===== config.mk =====
export PLATFORM = asap7
export DESIGN_NAME = apu_pulse_seq_bank
export DESIGN_NICKNAME = d
export VERILOG_FILES = /design/src/rtl/apu_pulse_pkg.sv /design/src/rtl/apu_pulse_seq_ch.sv /design/src/rtl/apu_pulse_seq_bank.sv
export SDC_FILE = /design/constraint.sdc
export NUM_CORES = 1
export LEC_CHECK = 0
export ABC_CLOCK_PERIOD_IN_PS = 795
export BUFFER_PORTS_ARGS = -buffer_cell BUFx2_ASAP7_75t_R
export CAP_MARGIN = 10
export CORE_MARGIN = 1
export CORE_UTILIZATION = 44
export CORNER = TC
export DETAILED_ROUTE_END_ITERATION = 7
export PLACE_DENSITY = 0.67
export SYNTH_ARGS = -nofsm -noshare
export SYNTH_HDL_FRONTEND = slang
export SYNTH_SLANG_ARGS = --single-unit

===== constraint.sdc =====
# times in ps, capacitances in fF
create_clock -name cpu_clk -period 795 [get_ports cpu_clk]
set_input_delay 119.25 -clock cpu_clk [delete_from_list [all_inputs] [get_ports cpu_clk]]
set_output_delay 119.25 -clock cpu_clk [all_outputs]
set_load 0.5 [all_outputs]

===== src/rtl/apu_pulse_pkg.sv =====
// Shared types and constants for the APU pulse sequencer bank.
// Duty rows are stored with bit i = output at sequence position i.
package apu_pulse_pkg;

    typedef logic [1:0] duty_t;

    localparam int SEQ_LEN         = 8;
    localparam int SEQ_IDX_W       = 3;
    localparam int MUTE_PERIOD_MIN = 8;

    // Row 3 is the inverted 25% pattern, so it starts high at position 0.
    localparam logic [3:0][SEQ_LEN-1:0] DUTY_TABLE = {
        8'b1111_1001,
        8'b0001_1110,
        8'b0000_0110,
        8'b0000_0010
    };

    function automatic logic duty_bit(input duty_t duty, input logic [SEQ_IDX_W-1:0] idx);
        return DUTY_TABLE[duty][idx];
    endfunction

endpackage


===== src/rtl/apu_pulse_seq_ch.sv =====
// One pulse channel: period down-counter, 8-step sequencer and registered waveform bit.
// Optional ultrasonic mute is enabled with the APU_PULSE_MUTE_EN macro.
module apu_pulse_seq_ch
    import apu_pulse_pkg::*;
#(
    parameter int TIMER_W = 11
) (
    input  logic                 cpu_clk,
    input  logic                 reset_n,
    input  logic                 apu_tick,
    input  logic                 enable_i,
    input  duty_t                duty_i,
    input  logic [TIMER_W-1:0]   period_i,
    input  logic                 restart_i,
    output logic                 waveform_o,
    output logic                 step_o,
    output logic [SEQ_IDX_W-1:0] seq_idx_o
);

    logic [TIMER_W-1:0]   timer_q;
    logic [TIMER_W-1:0]   timer_d;
    logic [SEQ_IDX_W-1:0] idx_d;
    logic                 expire;
    logic                 mute;
    logic                 wave_d;

`ifdef APU_PULSE_MUTE_EN
    assign mute = (period_i < TIMER_W'(MUTE_PERIOD_MIN));
`else
    assign mute = 1'b0;
`endif

    always_comb begin
        expire  = apu_tick && (timer_q == '0);
        timer_d = timer_q;
        if (apu_tick) begin
            timer_d = expire ? period_i : (timer_q - TIMER_W'(1));
        end
    end

    // Restart takes priority over a same-cycle expiry; the timer reload is unaffected.
    always_comb begin
        idx_d = seq_idx_o;
        if (restart_i) begin
            idx_d = '0;
        end else if (expire) begin
            idx_d = seq_idx_o - SEQ_IDX_W'(1);
        end
    end

    assign wave_d = enable_i & duty_bit(duty_i, idx_d) & ~mute;

    always_ff @(posedge cpu_clk or negedge reset_n) begin
        if (!reset_n) begin
            timer_q    <= '0;
            seq_idx_o  <= '0;
            waveform_o <= 1'b0;
            step_o     <= 1'b0;
        end else begin
            timer_q    <= timer_d;
            seq_idx_o  <= idx_d;
            waveform_o <= wave_d;
            step_o     <= expire;
        end
    end

endmodule


===== src/rtl/apu_pulse_seq_bank.sv =====
// Bank of NUM_CH independent pulse sequencers; packed per-channel buses are sliced here.
// Honours the APU_PULSE_MUTE_EN macro through the channel instances.
module apu_pulse_seq_bank
    import apu_pulse_pkg::*;
#(
    parameter int NUM_CH  = 2,
    parameter int TIMER_W = 11
) (
    input  logic                        cpu_clk,
    input  logic                        reset_n,
    input  logic                        apu_tick,
    input  logic [NUM_CH-1:0]           enable_i,
    input  logic [2*NUM_CH-1:0]         duty_i,
    input  logic [TIMER_W*NUM_CH-1:0]   period_i,
    input  logic [NUM_CH-1:0]           restart_i,
    output logic [NUM_CH-1:0]           waveform_o,
    output logic [NUM_CH-1:0]           step_o,
    output logic [3*NUM_CH-1:0]         seq_idx_o
);

    for (genvar c = 0; c < NUM_CH; c++) begin : g_ch
        apu_pulse_seq_ch #(
            .TIMER_W (TIMER_W)
        ) u_ch (
            .cpu_clk    (cpu_clk),
            .reset_n    (reset_n),
            .apu_tick   (apu_tick),
            .enable_i   (enable_i[c]),
            .duty_i     (duty_t'(duty_i[2*c +: 2])),
            .period_i   (period_i[TIMER_W*c +: TIMER_W]),
            .restart_i  (restart_i[c]),
            .waveform_o (waveform_o[c]),
            .step_o     (step_o[c]),
            .seq_idx_o  (seq_idx_o[SEQ_IDX_W*c +: SEQ_IDX_W])
        );
    end

endmodule


Word-level counts from Yosys, hierarchy flattened
Index checks and enable logic that the tools add are counted.

Mux-type cells: 14. $lt $le $gt $ge: 4. $add $sub $neg: 4. Reduce and logical (&&, ||, !) cells: 4. Bitwise operators: 2.

Operators by type and width (number): 8-bit binary-select mux with 2-bit select (2); 11-bit logical NOT (2); 11-bit 2-to-1 mux (2); 11-bit by 1-bit subtractor with 11-bit output (second input constant) (2); 8-bit 2-to-1 mux (2); 3-bit 2-to-1 mux (4); 3-bit by 4-bit < comparator with 1-bit output (second input constant) (2); 1-bit binary-select mux with 3-bit select (2); 2-bit by 3-bit < comparator with 1-bit output (second input constant) (2); 3-bit by 1-bit subtractor with 3-bit output (second input constant) (2); 1-bit bitwise AND (2); 1-bit logical AND (2); 1-bit 2-to-1 mux (2).

Input bits: 33. Word-level logic and storage cells: 36. Flip-flop bits (word level): 32.

Logic depth before layout (Yosys ltp)
Gate-level depths: netlist of run 1.

Depth after elaboration: 7. Gate-level depth with buffers: 9. Mapped depth without buffers: 7.

Hierarchy
A second synthesis of run 1 with hierarchy kept.

Cell total of the unflattened synthesis: 218. Area total of the unflattened synthesis: 30.268 sq um.

By module, submodules not included: apu_pulse_seq_ch (area an instance 15.134 sq um, cells each 109, instances 2, sequential area each 6.065 sq um).

Least setup slack after synthesis of run 1
OpenSTA, ideal clock, no wires.

Path type: input-to-reg. Start: input port apu_tick. End: register g_ch[0].u_ch.waveform_o. Library setup time: 26.4 ps. Cell stages on the path: 7. Path slack: 453.6 ps. Data arrival time: 315.0 ps. Cells stage by stage: BUFx6f -> AND4x1 -> BUFx6f -> AND5x2 -> XNOR2x2 -> AO211x2 -> AOI221x1.

Cells in the longest elaborated chain, start to end: 6.

Ends and longest elaborated chain: start, declared (RTL line apu_pulse_seq_bank.sv:11) `input logic apu_tick,`; 1-bit logical AND (RTL line apu_pulse_seq_ch.sv:34) `expire = apu_tick && (timer_q == '0);`; 3-bit 2-to-1 mux (RTL line apu_pulse_seq_ch.sv:46) `end else if (expire) begin`; 3-bit 2-to-1 mux (RTL line apu_pulse_seq_ch.sv:44) `if (restart_i) begin`; 1-bit binary-select mux with 3-bit select (RTL line apu_pulse_pkg.sv:20) `return DUTY_TABLE[duty][idx];`; 1-bit 2-to-1 mux (implied by the code) (RTL line apu_pulse_pkg.sv:20); 1-bit bitwise AND (RTL line apu_pulse_seq_ch.sv:51) `assign wave_d = enable_i & duty_bit(duty_i, idx_d) & ~mute;`; net g_ch[0].u_ch.wave_d (RTL line apu_pulse_seq_ch.sv:25) `logic wave_d;`; end signal, assigned (RTL line apu_pulse_seq_ch.sv:62) `waveform_o <= wave_d;`; end, declared (RTL line apu_pulse_seq_ch.sv:15) `output logic waveform_o,`.

The timed path passes the listed nets, and every way through them passes these cells. The select of a mux whose other input is x is not followed. A chain may end at the register's enable or synchronous reset.

Final worst setup path of run 1
Ends and elaborated chain as after synthesis.

==> results of run 1 <==
## registers in the layout (all words and copies together) (netlist names)
signal and cells:
g_ch.u_ch.waveform_o 2, g_ch.u_ch.timer_q 22, g_ch.u_ch.seq_idx_o 6, g_ch.u_ch.step_o 2
## worst max-delay path, delay by kind of cell
family          cells  cell delay [ps]
simple gates        2              127
xor+xnor            1               41
buf+inv             1               40
compound gates      2               37
## layout by cell type (no fill, tap or decap), drive strengths merged, types with 2 or more instances in the layout
master,count
TIEHI,32
AND3,13
AOI21,5
XNOR2,4
OA21,9
OR3,5
DFFASRHQN,32
AO21,13
AOI211,3
OA31,2
OA211,5
AND5,8
AO22,2
BUF,49
AO211,2
NOR3,2
OAI21,20
NAND2,4
INV,34
AND4,9
AND2,12
NOR2,8
## per-layer routing
metal  vias to the layer above  track usage
M1                         839            -
M2                        1133        0.135
M3                         102        0.124
M4                          35       0.0280
M5                           0       0.0296
M6                           0            0
M7                           -            0
## power breakdown
part	switching, W	total, W	leakage (nW)	internal (W)
Combinational	0.0000193	0.0000357	19.6	0.0000164
Clock	0.0000166	0.0000299	0.793	0.0000134
Sequential	0.0000127	0.0000668	5.49	0.0000541
## how the worst max path moves through the flow
stage	startpoint	to	slack [ps]	cells after the start
global placement	apu_tick	g_ch[0].u_ch.waveform_o$_DFF_PN0_	405	6
finish	apu_tick	g_ch[0].u_ch.waveform_o$_DFF_PN0_	455	6
global route	apu_tick	g_ch[0].u_ch.waveform_o$_DFF_PN0_	452	6
detailed placement	apu_tick	g_ch[0].u_ch.waveform_o$_DFF_PN0_	400	6
CTS	apu_tick	g_ch[0].u_ch.waveform_o$_DFF_PN0_	460	6
floorplan	apu_tick	g_ch[0].u_ch.waveform_o$_DFF_PN0_	454	7
## logic make-up (layout without fill, tap and decap cells)
group | after synthesis | after routing | synth area share
other | 1 | 32 | 0.00146
and+or+nand+nor | 64 | 64 | 0.218
AOI/OAI and AO/OA | 65 | 65 | 0.266
DFF | 32 | 32 | 0.406
xor gates and xnor gates | 4 | 4 | 0.0220
buffers and inverters | 45 | 83 | 0.0864
## per-stage QoR
stage          hold WS, ps  cells  instance area [µm²]  setup WS (ps)   power, W
6_report              58.0    340                 35.7            455   0.000132
5_1_grt               59.8    340                 35.7            452   0.000137
4_1_cts               58.1    340                 35.7            460   0.000133
3_5_place_dp          59.9    332                 35.0            400   0.000104
3_3_place_gp          60.1    332                 35.0            405   0.000103
2_1_floorplan         56.9    242                 31.2            454  0.0000976
## final cells by class
type | count | area [µm²] | area share
tie cells | 32 | 1.40 | 0.0392
flip-flops and latches | 32 | 12.1 | 0.340
repair buffers | 42 | 3.06 | 0.0857
clock inverters | 1 | 0.0729 | 0.00204
clock buffers | 7 | 0.642 | 0.0180
multi-input cells | 133 | 15.1 | 0.423
inverters | 33 | 1.55 | 0.0433
well taps | 60 | 1.75 | 0.0490
==> impl_results.md, run 1 <==
* Post-synth top area share at 0.406
* Slew margin rel. at 0.557
* Fin. Hold Viols at 0
* Pwr Density at 3710 nW/µm²
* Drt drc at 0
* Total global-route track usage at 0.0643
* DR vias/cell at 6.20
* Commonest cells post-synth: DFFASRHQNx1 (32), INVx1 (30), OAI21x1 (20), AND3x1 (13), AO21x1 (13)
* Congestion Overflow GR at 0
* Iter 0 DRT Violations at 41
* Rows at 30
* Max-cap violations at 0
* Io pins at 43
* CORE AREA at 66.5 µm²
* Max Used Layer: M5
* Vias in the first global route at 2050
* DRT antenna net count at 0
* Gates resized, CTS repair at 0
* Gate Count Post-Synth at 211
* Ys Warns at 1
* Worst-path clk slew at 32 ps
* Initial core utilization at 0.449
* M4 wire len at 42 µm
* Die width at 10.2 µm
* Post-DP HPWL at 391 µm
* Fin crit share at 0.427
* Synthesized flop and latch total at 32
* Crit path capture type: flop
* Hold path cells at 1
* Port Buffer Count at 42
* Total Routed Length at 515 µm
* Ant diodes at 0
* Top-count cell post-synth: DFFASRHQNx1
* Final #Nets at 312
* CTS buffer count at 5
* Worst Skew at 4.87 ps
* CTS tree: built
* Wire per inst at 1.51 µm
* Pin count of the biggest net entering global routing at 33
* Clock Tree Root: BUFx2
* Netlist cell types at 38
* Fraction of layout cells with a size suffix above 1 at 0.325
* Async S/R FF share, synth at 1.00
* RSZ-0062 raised after global routing: false
* First-pass GRT wire length at 848 µm
* M3 WL at 244 µm
* Slowest stage cell on the critical path: AND4x1
* H-tree depth at 2
* Reg2reg setup slack at 471 ps
* CTS hold repair buffers at 0
* Pleak at 25.9 nW
* Leading area contributor after synthesis: DFFASRHQNx1
* Top FF cell, synth: DFFASRHQNx1
* Area Growth Syn to Fin at 19.6%
* Mapped Area at 29.9 µm²
* CP max stage delay at 70 ps
* Routability congestion estimate at 0.514
* Via count at 2109
* RR Endpoint: g_ch[1].u_ch.waveform_o$_DFF_PN0_
* Max Clk Rate at 2940 MHz
* M2 WL at 201 µm
* Fill cells at 388
* Total negative slack at 0 ps
* Min Tclk post-route at 340 ps
* RR Startpoint: g_ch[1].u_ch.timer_q[0]$_DFFE_PN0P_
* Hold Crit Start: g_ch[0].u_ch.timer_q[1]$_DFFE_PN0P_
* Arrival @ worst endpoint at 372 ps
* Peak supply drop at 0.931 mV
* Die height at 10.2 µm
* Post-Syn Area per Cell at 0.142 µm²
* Slew @ Worst Pin at 142 ps
* Status: completed
* WHS Endpoint: g_ch[0].u_ch.timer_q[1]$_DFFE_PN0P_
* Final setup fails at 0
* Crit path max fanout at 19
* Clock buffer depth at 2
* Critical path type: in -> reg
* Critical path, cell by cell: BUFx2 > AND4x1 > AND5x2 > XNOR2x2 > AO211x2 > AOI221x1
* Clock Latency Late Sink at 52 ps
* 1st-pass router iterations at 2
* End-of-flow core utilization at 0.537
* Total die area at 105 µm²
* Critical path data required time at 827 ps
* Slew Limit Fails at 0
* Reg2reg path depth at 6
* Post-CTS setup buffers at 0
* Post-synthesis sequential area ratio at 0.406
* Synth area leaders: DFFASRHQNx1 (41%), OAI21x1 (7.8%), INVx1 (4.4%), AND3x1 (3.8%), AO21x1 (3.8%)
* Startpoint types: input port
* Sink Count at 32
* Worst Hold Class: reg -> reg
No activity file was read; power rests on OpenSTA's default activity.
==> inputs of run 2 (changes only) <==
--- a/config.mk
+++ b/config.mk
@@ -5,14 +5,15 @@
 export SDC_FILE = /design/constraint.sdc
 export NUM_CORES = 1
 export LEC_CHECK = 0
-export ABC_CLOCK_PERIOD_IN_PS = 795
+export ABC_AREA = 1
+export ABC_CLOCK_PERIOD_IN_PS = 277
 export BUFFER_PORTS_ARGS = -buffer_cell BUFx2_ASAP7_75t_R
 export CAP_MARGIN = 10
 export CORE_MARGIN = 1
 export CORE_UTILIZATION = 44
 export CORNER = TC
 export DETAILED_ROUTE_END_ITERATION = 7
-export PLACE_DENSITY = 0.67
+export PLACE_DENSITY = 0.69
 export SYNTH_ARGS = -nofsm -noshare
 export SYNTH_HDL_FRONTEND = slang
 export SYNTH_SLANG_ARGS = --single-unit
==> constraint.sdc (replaced) <==
# times in ps, capacitances in fF
create_clock -name cpu_clk -period 277 [get_ports cpu_clk]
set_input_delay 41.55 -clock cpu_clk [delete_from_list [all_inputs] [get_ports cpu_clk]]
set_output_delay 41.55 -clock cpu_clk [all_outputs]
set_load 0.5 [all_outputs]
==> run 2 against run 1 <==
  * The flow now finishes with violations (setup timing)
  * Critical path depth rose by 5
  * Area after synthesis rose by 3.1%
  * Final area rose by 13%
  * Synthesized cell count rose by 3.3%
  * Utilization rose by 6.2 points
  * Worst setup slack got worse by 460 ps
  * Wire length rose by 7.6%
==> impl_results.md, run 2 <==
* Status: complete, but fails checks
* Failing checks: setup timing
* Clock buffer depth at 2
* Crit path max fanout at 4
* Max reg flops at 22
* Design Area, Final at 40.4 µm²
* Startpoint types: flop
* Slew Limit Fails at 0
* Via count at 2266
* Congestion Overflow GR at 0
* Commonest cells after routing, fill and taps aside: BUFx2 (49), BUFx3 (35), INVx1 (32), DFFASRHQNx1 (32), TIEHIx1 (32)
* Simple-gate share of the synthesized area at 0.274
* Rows at 30
* Total Power at 0.000569 W
* M2 WL at 224 µm
* Leading area contributor after synthesis: DFFASRHQNx1
* Port Buffer Count at 42
* Total Routed Length at 554 µm
* Critical path data required time at 312 ps
* Reg with most FFs: g_ch.u_ch.timer_q
* Slowest stage cell on the critical path: DFFASRHQNx1
* H-tree depth at 2
* Drt drc at 0
* Pin count of the biggest net entering global routing at 33
* Clock Latency Late Sink at 51 ps
* Netlist cell types at 29
* Critical path, cell by cell: NAND2x2 > NOR2x2 > NAND2x2 > NOR2x2 > NOR2x1 > OAI21x1 > INVx3 > NAND2x1 > AOI21x1 > NOR2x2 > NOR2x2
* Post-synthesis adder-cell area fraction at 0
* Total global-route track usage at 0.0679
* CTS buffer count at 5
* CP max stage delay at 75 ps
* Post-synth top area share at 0.394
* Io pins at 43
* Reg2reg setup slack at -2 ps
* RR Endpoint: g_ch[0].u_ch.waveform_o$_DFF_PN0_
* Area Growth Syn to Fin at 31.1%
* Sink Count at 32
* Gate Count Post-Synth at 218
* Slew @ Worst Pin at 143 ps
* WHS Endpoint: g_ch[1].u_ch.timer_q[3]$_DFFE_PN0P_
* M3 WL at 261 µm
* Wire per inst at 1.43 µm
* Clock Tree Root: BUFx2
* Worst Hold Class: in -> reg
* Fin crit share at 1.01
* CTS tree: built
* Post-synthesis sequential area ratio at 0.394
* Top FF cell, synth: DFFASRHQNx1
* Max Used Layer: M5
* Final setup fails at 1
* Worst-path clk slew at 32 ps
* DR vias/cell at 5.84
* Fraction of layout cells with a size suffix above 1 at 0.384
* Max Clk Rate at 3580 MHz
* Reg2reg path depth at 11
* Main combinational cell family by area after synthesis: simple AND/OR/NAND/NOR gates
* Pleak at 29.9 nW
* Final #Nets at 360
* Complex-gate fraction of the synthesized area at 0.232
* Synthesized flop and latch total at 32
* Peak supply drop at 3.34 mV
* 1st-pass router iterations at 3
* Worst Skew at 4.12 ps
* Max-cap violations at 0
* Pre-CTS setup slack at -0.393 ps
* Commonest cells post-synth: DFFASRHQNx1 (32), INVx1 (32), NAND2x1 (20), OAI21x1 (17), NOR2x1 (15)
* Async S/R FF share, synth at 1.00
* Hold path cells at 3
* Most common cell after layout, fill and taps aside: BUFx2
* RR Startpoint: g_ch[0].u_ch.timer_q[0]$_DFFE_PN0P_
* M4 wire len at 37 µm
* Post-DP HPWL at 446 µm
* Min Tclk post-route at 279 ps
* Die height at 10.4 µm
* Most frequent CP cell: NOR2x2
* Post-synthesis xor/xnor area fraction at 0.0208
* Post-Syn Area per Cell at 0.141 µm²
* Synth area leaders: DFFASRHQNx1 (39%), OAI21x1 (6.4%), NAND2x1 (5.7%), INVx1 (4.5%), NAND2x2 (4.3%)
* Slew margin rel. at 0.554
* Routability congestion estimate at 0.544
* Pwr Density at 14100 nW/µm²
* Fin. Hold Viols at 0
* Iter 0 DRT Violations at 32
* Total die area at 107 µm²
* Vias in the first global route at 2246
* Arrival @ worst endpoint at 314 ps
* DRT antenna net count at 0
* Mapped Area at 30.8 µm²
* Ant diodes at 0
* RSZ-0062 raised after global routing: true
* Setup WS post-layout at -2.06 ps
* Initial core utilization at 0.457
* Largest regs: g_ch.u_ch.timer_q: 22 flops, g_ch.u_ch.seq_idx_o: 6 flops
* First-pass GRT wire length at 961 µm
* Critical path type: reg -> reg
* Ys Warns at 1
* CORE AREA at 67.4 µm²
* Hold Crit Start: period_i[14]
* Crit path capture type: flop
* Placed instance area at 38.7 µm²
* Die width at 10.4 µm
[run 2: cell types whose count changed in the layout (fill, tap and decap cells not counted), moves of 7 or more]
cell,previous run,this run
AND3x1,13,3
AND4x1,8,0
AND5x1,7,0
BUFx3,0,35
NAND2x1,3,20
NAND2x2,1,9
NOR2x1,8,15
NOR2x2,0,9
OAI22x1,1,8
[run 2: how the worst max path moves through the flow]
stage | from | endpoint | slack, ps | depth (start not counted)
global route | g_ch[0].u_ch.timer_q[5]$_DFFE_PN0P_ | g_ch[0].u_ch.waveform_o$_DFF_PN0_ | -17 | 11
finish | g_ch[0].u_ch.timer_q[0]$_DFFE_PN0P_ | g_ch[0].u_ch.waveform_o$_DFF_PN0_ | -2 | 11
floorplan | g_ch[0].u_ch.timer_q[0]$_DFFE_PN0P_ | g_ch[0].u_ch.waveform_o$_DFF_PN0_ | -16 | 11
CTS | g_ch[0].u_ch.timer_q[0]$_DFFE_PN0P_ | g_ch[0].u_ch.waveform_o$_DFF_PN0_ | -3 | 11
detailed placement | g_ch[0].u_ch.timer_q[2]$_DFFE_PN0P_ | g_ch[0].u_ch.waveform_o$_DFF_PN0_ | -0.4 | 11
global placement | g_ch[0].u_ch.timer_q[2]$_DFFE_PN0P_ | g_ch[0].u_ch.waveform_o$_DFF_PN0_ | 3 | 11
[run 2: repair_timing]
| action | CTS | global route |
|---|---|---|
| setup endpoints to repair | 2 | 2 |
| hold endpoints to repair | 0 | 2 |
| hold buffers | 0 | 2 |
| gates resized for setup | 1 | 0 |
| pin swaps | 2 | 7 |
| setup buffers | 3 | 4 |
[run 2: through the flow]
stage | setup TNS [ps] | std cells | hold WS, ps | util
finish | -2.06 | 388 | 5.58 | 0.599
global route | -20.8 | 388 | 2.69 | 0.599
CTS | -3.46 | 382 | 0.644 | 0.592
detailed placement | -0.393 | 371 | 63.4 | 0.574
global placement | 0 | 371 | 63.0 | 0.574
floorplan | -25.8 | 249 | 20.4 | -
[run 2: worst max-delay path, delay by kind of cell, from the launching register on]
family	cells	cell delay, ps
AOI/OAI and AO/OA	2	37
DFF	1	75
buffers and inverters	1	12
and+or+nand+nor	8	136
[run 2: final cells by class]
| class | instances | area [µm²] |
|---|---|---|
| timing repair buffer | 79 | 6.27 |
| tap | 60 | 1.75 |
| fill | 409 | 27.0 |
| clock inverter | 1 | 0.0729 |
| clock buffer | 7 | 0.714 |
| sequential | 32 | 12.1 |
| tie | 32 | 1.40 |
| inverter | 36 | 1.65 |
| multi-input combinational | 141 | 16.4 |
[run 2: metal layers]
metal / vias to the layer above / track usage
M1: 902 / -
M2: 1249 / 0.157
M3: 89 / 0.124
M4: 26 / 0.0227
M5: 0 / 0.0309
M6: 0 / 0
M7: - / 0
[run 2: where the power goes]
group,switching [W],internal (W),total [W]
combinational,0.000139,0.000134,0.000273
clock,0.0000481,0.0000439,0.0000920
sequential,0.0000351,0.000168,0.000203
[run 2: cells by family after synthesis]
group	count (synthesis)
simple gates	76
compound gates	61
buf+inv	44
flops	32
xor+xnor	4
other cells	1
==> inputs of run 3 (changes only) <==
--- a/config.mk
+++ b/config.mk
@@ -14,6 +14,7 @@
 export CORNER = TC
 export DETAILED_ROUTE_END_ITERATION = 7
 export PLACE_DENSITY = 0.69
+export REMOVE_ABC_BUFFERS = 1
 export SYNTH_ARGS = -nofsm -noshare
 export SYNTH_HDL_FRONTEND = slang
 export SYNTH_SLANG_ARGS = --single-unit
==> run 3 against run 2 <==
  * The run still ends with setup timing unresolved
  * Clock power rose by 16%
  * Combinational power fell by 5%
  * Global-route usage up 0.16 points
  * Utilization is 0.41 points lower
  * Non-clock buffer count fell by 5
  * Clock-buffer cell count rose by 1
  * Worst setup slack better by 0.051 ps
  * Sequential power about the same
  * Maximum frequency about the same
  * Final area fell by 0.69%
  * Register-to-register slack hardly changed
  * Highest routed layer unchanged
==> impl_results.md, run 3 (synthesized netlist as in run 2, its figures left out) <==
* Critical path data required time at 313 ps
* Worst Skew at 4.62 ps
* RR Endpoint: g_ch[0].u_ch.waveform_o$_DFF_PN0_
* Setup WS post-layout at -2.01 ps
* RR Startpoint: g_ch[0].u_ch.timer_q[8]$_DFFE_PN0P_
* Final setup fails at 2
* Hold Worst Slack at 5.67 ps
* CORE AREA at 67.4 µm²
* 1st-pass router iterations at 3
* Crit path max fanout at 5
* Reg area at 12.1 µm²
* Rows at 30
* Fraction of layout cells with a size suffix above 1 at 0.375
* Worst setup path endpoint: g_ch[0].u_ch.waveform_o$_DFF_PN0_
* Die height at 10.4 µm
* DR vias/cell at 5.99
* Clock Tree Root: BUFx2
* M4 Track Usage GR at 0.0227
* Dpl cells at 365
* Clk pwr share at 0.188
* Sw power at 0.000220 W
* Slew @ Worst Pin at 147 ps
* Max Clk Rate at 3580 MHz
* Via count at 2293
* Min Tclk post-route at 279 ps
* Sink Count at 32
* First-pass GRT wire length at 967 µm
* Busiest grt layer: M3
* Pin count of the biggest net entering global routing at 33
* Final #Nets at 355
* Final Instance Count excl. Fillers at 383
* Sw frac at 0.384
* Vias in the first global route at 2259
* Fill cells at 387
* CTS buffer count at 5
* Routability congestion estimate at 0.572
* Reg with most FFs: g_ch.u_ch.timer_q
* Most common cell after layout, fill and taps aside: BUFx2
* Status: complete, but fails checks
* Commonest cells after routing, fill and taps aside: BUFx2 (49), INVx1 (32), DFFASRHQNx1 (32), TIEHIx1 (32), BUFx3 (30)
* Wire per inst at 1.50 µm
* H-tree depth at 2
* Max reg flops at 22
* RSZ-0062 raised after global routing: true
* Die width at 10.4 µm
* Slew Limit Fails at 0
* Fin. Hold Viols at 0
* End-of-flow core utilization at 0.595
* Largest regs: g_ch.u_ch.timer_q: 22 flops, g_ch.u_ch.seq_idx_o: 6 flops
* Drt drc at 0
* Total global-route track usage at 0.0695
* Internal Pwr Total at 0.000353 W
* Iter 0 DRT Violations at 46
* Clock buffer depth at 2
* Area Growth Syn to Fin at 30.2%
* Pleak at 29.6 nW
* Combinational share of power at 0.454
* Total die area at 107 µm²
* Startpoint types: flop
* Peak supply drop at 3.16 mV
* Worst-path clk slew at 32 ps
* Initial core utilization at 0.457
* Total Routed Length at 574 µm
* Post-DP HPWL at 449 µm
* Reg2reg setup slack at -2 ps
* Ant diodes at 0
* Arrival @ worst endpoint at 315 ps
* Max-cap violations at 0
* Critical path type: reg -> reg
* Congestion Overflow GR at 0
* Port Buffer Count at 42
* Area of the multi-input gates at 16.4 µm²
* GR Layer Usage M3 at 0.145
* Worst Hold Class: in -> reg
* M2 usage at 0.137
* Pwr Density at 14300 nW/µm²
* Clock Latency Late Sink at 51 ps
* Sequential share of power at 0.359
* Critical Path Source: g_ch[0].u_ch.timer_q[8]$_DFFE_PN0P_
* Fin crit share at 1.01
* Failing checks: setup timing
* Reg2reg path depth at 9
* Crit path capture type: flop
* CTS tree: built
* Io pins at 43
* Slew margin rel. at 0.540
* DRT antenna net count at 0
[run 3: what timing repair did]
item                                    CTS  global route
setup buffers                             8             1
hold buffers                              0             2
gates resized for setup                   1             0
pin swaps                                13             4
endpoints found under the hold margin     0             2
endpoints found under the setup margin    2             2
[run 3: through the flow]
step,TNS (ps),setup WS [ps],cell area (µm²),power [W]
2_1_floorplan,-47.0,-26.4,31.4,0.000376
3_3_place_gp,-0.0562,-0.0562,38.2,0.000447
3_5_place_dp,-7.35,-6.05,38.2,0.000451
4_1_cts,-4.76,-2.49,39.8,0.000571
5_1_grt,-25.1,-13.3,40.1,0.000593
6_report,-2.85,-2.01,40.1,0.000573
[run 3: layout make-up]
class                           count  area share
Clock buffer                        8      0.0236
Inverter                           36      0.0411
Timing Repair Buffer               74       0.146
Tap cell                           60      0.0437
Sequential cell                    32       0.303
Tie cell                           32      0.0349
Multi-Input combinational cell    141       0.409
[run 3: worst min path at each step]
stage / start / to / slack (ps) / depth (start not counted)
after floorplan: reset_n / g_ch[0].u_ch.seq_idx_o[0]$_DFF_PN0_ / 20 / 0
after global placement: g_ch[1].u_ch.timer_q[1]$_DFFE_PN0P_ / g_ch[1].u_ch.timer_q[1]$_DFFE_PN0P_ / 62 / 1
after detailed placement: g_ch[1].u_ch.timer_q[5]$_DFFE_PN0P_ / g_ch[1].u_ch.timer_q[5]$_DFFE_PN0P_ / 63 / 1
after CTS: enable_i[1] / g_ch[1].u_ch.waveform_o$_DFF_PN0_ / 0.3 / 3
after global routing: period_i[14] / g_ch[1].u_ch.timer_q[3]$_DFFE_PN0P_ / 3 / 3
final: period_i[14] / g_ch[1].u_ch.timer_q[3]$_DFFE_PN0P_ / 6 / 3
[run 3: per-layer routing]
layer	share of wire	vias to the layer above	routed length, µm
M5	0.061	0	35
M7	0	-	0
M4	0.080	37	46
M1	-	893	-
M2	0.34	1244	197
M3	0.51	119	295
M6	0	0	0
[run 3: worst max-delay path, cell delays in order, from the launching register on]
cell and delay, ps:
DFFASRHQNx1 68, NAND2x1 28, NOR2x2 24, NAND3x2 31, NOR2x1 18, OAI21x1 30, AOI21x1 17, OAI21x1 20
NOR2x2 16, NOR2x2 9
[run 3: power groups by stage]
stage               logic (W)  clock network (W)  registers, W
global route         0.000272           0.000113      0.000209
floorplan            0.000157                  0      0.000219
global placement     0.000237                  0      0.000211
finish               0.000260           0.000107      0.000205
detailed placement   0.000239                  0      0.000212
CTS                  0.000255           0.000110      0.000206
